[config.mk]
export PLATFORM = ihp-sg13g2
export DESIGN_NAME = ex_stack_sequencer_flat
export DESIGN_NICKNAME = d
export VERILOG_FILES = /design/src/rtl/ex_stack_sequencer_if.sv /design/src/rtl/ex_stack_sequencer.sv /design/src/flat_wrapper.sv
export SDC_FILE = /design/constraint.sdc
export NUM_CORES = 1
export LEC_CHECK = 0
export BUFFER_PORTS_ARGS = -buffer_cell sg13g2_buf_2
export CELL_PAD_IN_SITES_DETAIL_PLACEMENT = 1
export CELL_PAD_IN_SITES_GLOBAL_PLACEMENT = 1
export CORE_MARGIN = 20
export CORE_UTILIZATION = 35
export CTS_CLUSTER_DIAMETER = 50
export DETAILED_ROUTE_END_ITERATION = 10
export GPL_ROUTABILITY_DRIVEN = 0
export GPL_TIMING_DRIVEN = 0
export PLACE_DENSITY_LB_ADDON = 0.1
export SLEW_MARGIN = 20
export SYNTH_ARGS = -nofsm -noshare
export SYNTH_HDL_FRONTEND = slang
export SYNTH_SLANG_ARGS = --single-unit
[constraint.sdc]
create_clock -name clk -period 4.4 [get_ports clk]
set_clock_uncertainty 0.15 [all_clocks]
set_input_delay 0.44 -clock clk [delete_from_list [all_inputs] [get_ports clk]]
set_output_delay 0.44 -clock clk [all_outputs]
set_load 0.005 [all_outputs]
[src/rtl/ex_stack_sequencer_if.sv]
// rtl/ex_stack_sequencer_if.sv - data memory port driven by the stack sequencer
interface ex_stack_sequencer_if;
  logic [31:0] mem_addr;
  logic [15:0] mem_wdata;
  logic        mem_we;
  logic        mem_re;
  logic [15:0] mem_rdata;

  modport master (output mem_addr, mem_wdata, mem_we, mem_re, input mem_rdata);
  modport slave  (input mem_addr, mem_wdata, mem_we, mem_re, output mem_rdata);
endinterface

[src/rtl/ex_stack_sequencer.sv]
// rtl/ex_stack_sequencer.sv - EX-stage stack pointer owner and CALL/INT/RET/RTI sequencer
module ex_stack_sequencer #(
  parameter logic [31:0] SP_RESET = 32'h0000_07FF
) (
  input  logic                        clk,
  input  logic                        reset,
  input  logic [91:0]                 id_ex,
  input  logic [2:0]                  flags_in,
  ex_stack_sequencer_if.master        mem,
  output logic                        stall,
  output logic                        pc_load,
  output logic [31:0]                 pc_target,
  output logic                        flags_load,
  output logic [2:0]                  flags_out,
  output logic [31:0]                 sp
);

  typedef enum logic [3:0] {
    IDLE, PUSH1, POP1, PUSH_HI, PUSH_LO, PUSH_FL, POP_FL, POP_LO, POP_HI, POP_WB
  } state_t;

  state_t      state, state_next, cur;
  logic [31:0] sp_q, sp_next;
  logic        sp_load;
  logic        with_fl, with_fl_q;
  logic [15:0] lo_q;
  logic [2:0]  fl_q, flags_out_q;
  logic [31:0] pc_target_q;
  logic [31:0] fl_off;

  logic unused_bits;
  assign unused_bits = ^{id_ex[91], id_ex[88:84], id_ex[51:50], id_ex[47:25], id_ex[8:0]};

  // In IDLE the op is decoded straight from id_ex so the first cycle of any
  // sequence runs without a bubble; afterwards only the FSM state matters.
  always_comb begin
    with_fl = (state == IDLE) ? id_ex[90] : with_fl_q;
    cur     = state;
    if (!reset) begin
      cur = IDLE;
    end else if (state == IDLE) begin
      if (!id_ex[48])      cur = IDLE;
      else if (!id_ex[49]) cur = id_ex[89] ? PUSH_HI : PUSH1;
      else if (!id_ex[89]) cur = POP1;
      else                 cur = id_ex[90] ? POP_FL : POP_LO;
    end
  end

  always_comb begin
    fl_off        = {31'b0, with_fl};
    state_next    = IDLE;
    sp_next       = sp_q;
    sp_load       = 1'b0;
    stall         = 1'b0;
    pc_load       = 1'b0;
    flags_load    = 1'b0;
    mem.mem_addr  = 32'h0;
    mem.mem_wdata = 16'h0;
    mem.mem_we    = 1'b0;
    mem.mem_re    = 1'b0;
    case (cur)
      PUSH1: begin
        mem.mem_we    = 1'b1;
        mem.mem_addr  = sp_q;
        mem.mem_wdata = id_ex[24:9];
        sp_next       = sp_q - 32'd1;
        sp_load       = 1'b1;
      end
      POP1: begin
        mem.mem_re   = 1'b1;
        mem.mem_addr = sp_q + 32'd1;
        sp_next      = sp_q + 32'd1;
        sp_load      = 1'b1;
      end
      PUSH_HI: begin
        stall         = 1'b1;
        mem.mem_we    = 1'b1;
        mem.mem_addr  = sp_q;
        mem.mem_wdata = id_ex[83:68];
        state_next    = PUSH_LO;
      end
      PUSH_LO: begin
        mem.mem_we    = 1'b1;
        mem.mem_addr  = sp_q - 32'd1;
        mem.mem_wdata = id_ex[67:52];
        if (with_fl) begin
          stall      = 1'b1;
          state_next = PUSH_FL;
        end else begin
          sp_next = sp_q - 32'd2;
          sp_load = 1'b1;
        end
      end
      PUSH_FL: begin
        mem.mem_we    = 1'b1;
        mem.mem_addr  = sp_q - 32'd2;
        mem.mem_wdata = {13'b0, flags_in};
        sp_next       = sp_q - 32'd3;
        sp_load       = 1'b1;
      end
      POP_FL: begin
        stall        = 1'b1;
        mem.mem_re   = 1'b1;
        mem.mem_addr = sp_q + 32'd1;
        state_next   = POP_LO;
      end
      POP_LO: begin
        stall        = 1'b1;
        mem.mem_re   = 1'b1;
        mem.mem_addr = sp_q + 32'd1 + fl_off;
        state_next   = POP_HI;
      end
      POP_HI: begin
        stall        = 1'b1;
        mem.mem_re   = 1'b1;
        mem.mem_addr = sp_q + 32'd2 + fl_off;
        state_next   = POP_WB;
      end
      POP_WB: begin
        pc_load    = 1'b1;
        flags_load = with_fl;
        sp_next    = sp_q + 32'd2 + fl_off;
        sp_load    = 1'b1;
      end
      default: ;
    endcase
  end

  // Popped values are shown live during POP_WB, then held from the registers.
  always_comb begin
    pc_target = (cur == POP_WB) ? {mem.mem_rdata, lo_q} : pc_target_q;
    flags_out = (cur == POP_WB && with_fl) ? fl_q : flags_out_q;
    sp        = sp_q;
  end

  always_ff @(posedge clk or negedge reset) begin
    if (!reset) begin
      state       <= IDLE;
      sp_q        <= SP_RESET;
      with_fl_q   <= 1'b0;
      lo_q        <= 16'h0;
      fl_q        <= 3'b0;
      pc_target_q <= 32'h0;
      flags_out_q <= 3'b0;
    end else begin
      state     <= state_next;
      with_fl_q <= with_fl;
      if (sp_load) sp_q <= sp_next;
      if (cur == POP_LO && with_fl) fl_q <= mem.mem_rdata[2:0];
      if (cur == POP_HI) lo_q <= mem.mem_rdata;
      if (cur == POP_WB) begin
        pc_target_q <= {mem.mem_rdata, lo_q};
        if (with_fl) flags_out_q <= fl_q;
      end
    end
  end

endmodule

[src/flat_wrapper.sv]
// flat-port wrapper written by rule: the top's interface ports become plain ports
module ex_stack_sequencer_flat 
#(
  parameter logic [31:0] SP_RESET = 32'h0000_07FF
)
  (clk, reset, id_ex, flags_in, stall, pc_load, pc_target, flags_load, flags_out, sp, mem_mem_addr, mem_mem_wdata, mem_mem_we, mem_mem_re, mem_mem_rdata);
  ex_stack_sequencer_if mem_i ();
  input  logic clk;
  input  logic reset;
  input  logic [91:0] id_ex;
  input  logic [2:0] flags_in;
  output logic stall;
  output logic pc_load;
  output logic [31:0] pc_target;
  output logic flags_load;
  output logic [2:0] flags_out;
  output logic [31:0] sp;
  output wire logic [$bits(mem_i.mem_addr)-1:0] mem_mem_addr;
  output wire logic [$bits(mem_i.mem_wdata)-1:0] mem_mem_wdata;
  output wire logic [$bits(mem_i.mem_we)-1:0] mem_mem_we;
  output wire logic [$bits(mem_i.mem_re)-1:0] mem_mem_re;
  input wire logic [$bits(mem_i.mem_rdata)-1:0] mem_mem_rdata;
  assign mem_mem_addr = mem_i.mem_addr;
  assign mem_mem_wdata = mem_i.mem_wdata;
  assign mem_mem_we = mem_i.mem_we;
  assign mem_mem_re = mem_i.mem_re;
  assign mem_i.mem_rdata = mem_mem_rdata;
  ex_stack_sequencer #(.SP_RESET(SP_RESET)) u_core (.clk(clk), .reset(reset), .id_ex(id_ex), .flags_in(flags_in), .mem(mem_i), .stall(stall), .pc_load(pc_load), .pc_target(pc_target), .flags_load(flags_load), .flags_out(flags_out), .sp(sp));
endmodule
==> summary.md <==
| Metric | Value |
|---|---|
| Outcome | `complete, but fails checks` |
| Failing checks | `fanout limit` |
| Synthesized flop and latch total | `91` |
| DP Worst Slack | `1.242 ps` |
| Tcrit/Tclk final | `96.00%` |
| Vias/cell | `7.629` |
| DIE AREA | `0.07199 mm2` |
| Fin area | `0.02177 mm2` |
| Synth warnings | `1` |
| CTS Sinks | `91` |
| Area grow syn2layout | `19.35%` |
| DRC | `0` |
| Power Density | `196.4 mW/mm2` |
| Area share of and/or/nand/nor cells after synthesis | `30.85%` |
| Worst VDD drop | `5.349 mV` |
| Post-layout net count | `1958` |
| Tapcells | `0` |
| Routed WL | `87.75 mm` |
| Final worst-path setup slack | `175.8 ps` |
| Die Span X | `268.3 um` |
| TritonCTS clock tree | `done` |
| CP startpoint kind | `input port` |
| Iter 0 DRT Violations | `1495` |
| Register area share after synthesis | `24.44%` |
| Syn Nets | `1608` |
| RSZ-0062 raised after global routing | `false` |
| Clock transition at path regs | `30 ps` |
| Die Y | `268.3 um` |
| Worst slew pin tran | `720.9 ps` |
| XOR/XNOR Fraction of Synth Area | `4.775%` |
| Average size of a mapped cell | `12.20 um2` |
| Routed Metal2 length | `37.70 mm` |
| Post-DP HPWL | `70.11 mm` |
| Metal4 wire len | `9.933 mm` |
| Setup TNS Final | `0 ps` |
| Final setup violation count | `0` |
| Hold Path Class | `reg -> reg` |
| # port buffers | `192` |
| LEAKAGE | `1.736 uW` |
| Clock buffer depth | `2` |
| Drt first pass iters | `5` |
| Post-synth top flop | `dfrbpq_1` |
| Top-level I/O count | `233` |
| Post-synthesis compound-gate area fraction | `23.97%` |
| CP Capture Type | `output pin` |
| Initial antenna violation count | `0` |
| Num CTS Buffers | `17` |
| Required time of the critical path | `3810 ps` |
| Mux share of post-synthesis cell area | `6.177%` |
| Largest net degree at the start of global routing | `17` |
| Grt total ovfl | `0` |
| Routed length per instance | `47.48 um` |
| Cells after Synth | `1495` |
| Max Slew Vio Count | `0` |
| Max Clock Freq | `236.7 MHz` |
| Synth Cell Area | `0.01824 mm2` |
| Core area | `0.05085 mm2` |
| Crit-path max FO | `8` |
| Total power | `4276 uW` |
| Clk root buf | `buf_8` |
| Crit path time final | `4224 ps` |
| Layout cell share with drive strength beyond 1 | `14.83%` |
| Library cells used by synthesis | `33` |
| Final-report hold violation count | `0` |
| Vias in the first global route | `13.58k` |
| Cts hold-fix bufs | `0` |
| # diodes | `0` |
| H-tree Lvls | `4` |
| Initial Utilization | `35.88%` |
| Hold slack | `167.8 ps` |
| GRT Util Overall | `15.62%` |
| Main combinational cell family by area after synthesis | `simple AND/OR/NAND/NOR gates` |
| Post-route ant nets | `0` |
| Total number of vias | `14.10k` |
| Setup slack, reg-to-reg | `1170 ps` |
| Pins over their fanout limit | `1` |
| Insertion delay to the later sink of the worst-skew pair | `310 ps` |
| # rows | `59` |
| Critical setup path kind | `in -> out` |
| Slew Limit Headroom | `71.25%` |
| Max Cap Viol | `0` |
| First-pass GRT wire length | `122.3 mm` |
| Placement Cell Area | `0.02099 mm2` |
| Worst Path Arrival | `3630 ps` |
| WL Metal3 | `39.06 mm` |
## metrics by stage
stage	instances	util, %
floorplan	1495	-
global placement	1687	39.30
detailed placement	1826	41.29
CTS	1848	42.82
global route	1848	42.82
finish	1848	42.82
## worst paths after layout
check | from | to | cells after the start
min in group asynchronous | reset | u_core.sp[26] | 2
max reg2reg | u_core.state[2] | u_core.pc_target_q[19] | 13
min reg2reg | u_core.lo_q[7] | u_core.lo_q[7] | 1
max | reset | mem_mem_addr[15] | 17
min | u_core.lo_q[7] | u_core.lo_q[7] | 1
max in group asynchronous | reset | u_core.lo_q[4] | 4
## power breakdown
part / internal (uW) / switching (uW)
logic: 673 / 1310
clock network: 548 / 322
registers: 1360 / 64.7
## worst max-delay path, stage by stage
cell	delay (ps)
buf_2	90
buf_1	320
buf_2	270
nor2b_1	190
and2_1	120
buf_1	110
and2_1	110
buf_1	250
buf_1	200
buf_1	290
buf_1	200
buf_2	230
buf_1	170
buf_1	250
nand2_1	100
o21ai_1	110
buf_2	140
## layer usage
metal | vias up | track usage, % | share of wire [%]
Metal3 | 1025 | 24.94 | 45
Metal4 | 92 | 2.498 | 11
Metal5 | - | 0.2138 | 1.2
Metal1 | 6136 | - | -
Metal2 | 6846 | 36.25 | 43
## cells in the final DEF (no fill, tap or decap), types with 6 or more instances in the layout
cell type / count
nand3_1: 70
nand3b_1: 7
nor2_1: 129
or4_1: 7
and3_1: 15
xnor2_1: 54
buf_2: 235
and2_1: 28
or3_1: 10
and4_1: 10
a21o_1: 27
inv_1: 61
a22oi_1: 81
buf_16: 16
mux2_1: 60
a21oi_1: 91
buf_4: 10
nand4_1: 45
a221oi_1: 55
or2_1: 21
nand2_1: 127
o21ai_1: 165
nor4_1: 38
xor2_1: 6
nor3_1: 63
buf_1: 270
nand2b_1: 37
dfrbpq_1: 91
## synth_stat cells (all sizes together) (7+ instances only)
master / n / area [um2]
mux2: 60 / 1089
a22oi: 81 / 878.7
nor3: 68 / 653.2
xnor2: 54 / 783.8
dfrbpq: 91 / 4458
and4: 10 / 145.2
nand2b: 37 / 335.7
or3: 10 / 127.0
or2: 21 / 190.5
a21oi: 93 / 854.6
nand3b: 7 / 88.91
a21o: 27 / 342.9
and3: 15 / 190.5
nand3: 70 / 635.0
nand4: 45 / 489.9
nor2: 130 / 947.1
buf: 184 / 1482
o21ai: 165 / 1497
nand2: 127 / 921.7
a221oi: 55 / 798.3
or4: 7 / 101.6
inv: 56 / 304.8
nor4: 42 / 500.8
and2: 28 / 254.0
## layout make-up
cell class / count / area [um2]
timing repair buffer: 331 / 2754
sequential: 91 / 4458
clock buffer: 17 / 749.3
inverter: 56 / 304.8
clock inverter: 5 / 27.22
multi-input combinational: 1164 / 12000
buffer: 184 / 1482
fill: 3878 / 29070
## what timing repair did
item,in CTS,in global routing
setup endpoints to repair,0,21
resized for setup,0,2
setup buffers,0,0
hold endpoints to repair,0,0
## flip-flops by register name, indices dropped and copies added (netlist names)
name / flops
u_core.with_fl_q: 1
u_core.fl_q: 3
u_core.flags_out_q: 3
u_core.pc_target_q: 32
u_core.state: 4
u_core.lo_q: 16
u_core.sp: 32
## kinds of logic (layout without fill, tap and decap cells)
family	count (synthesis)	after routing
buffers and inverters	240	593
AND/OR/NAND/NOR	622	622
AO/OA/AOI/OAI	421	421
multiplexers	61	61
XOR/XNOR	60	60
flip-flops	91	91
Power figures use the tool's default switching activity.
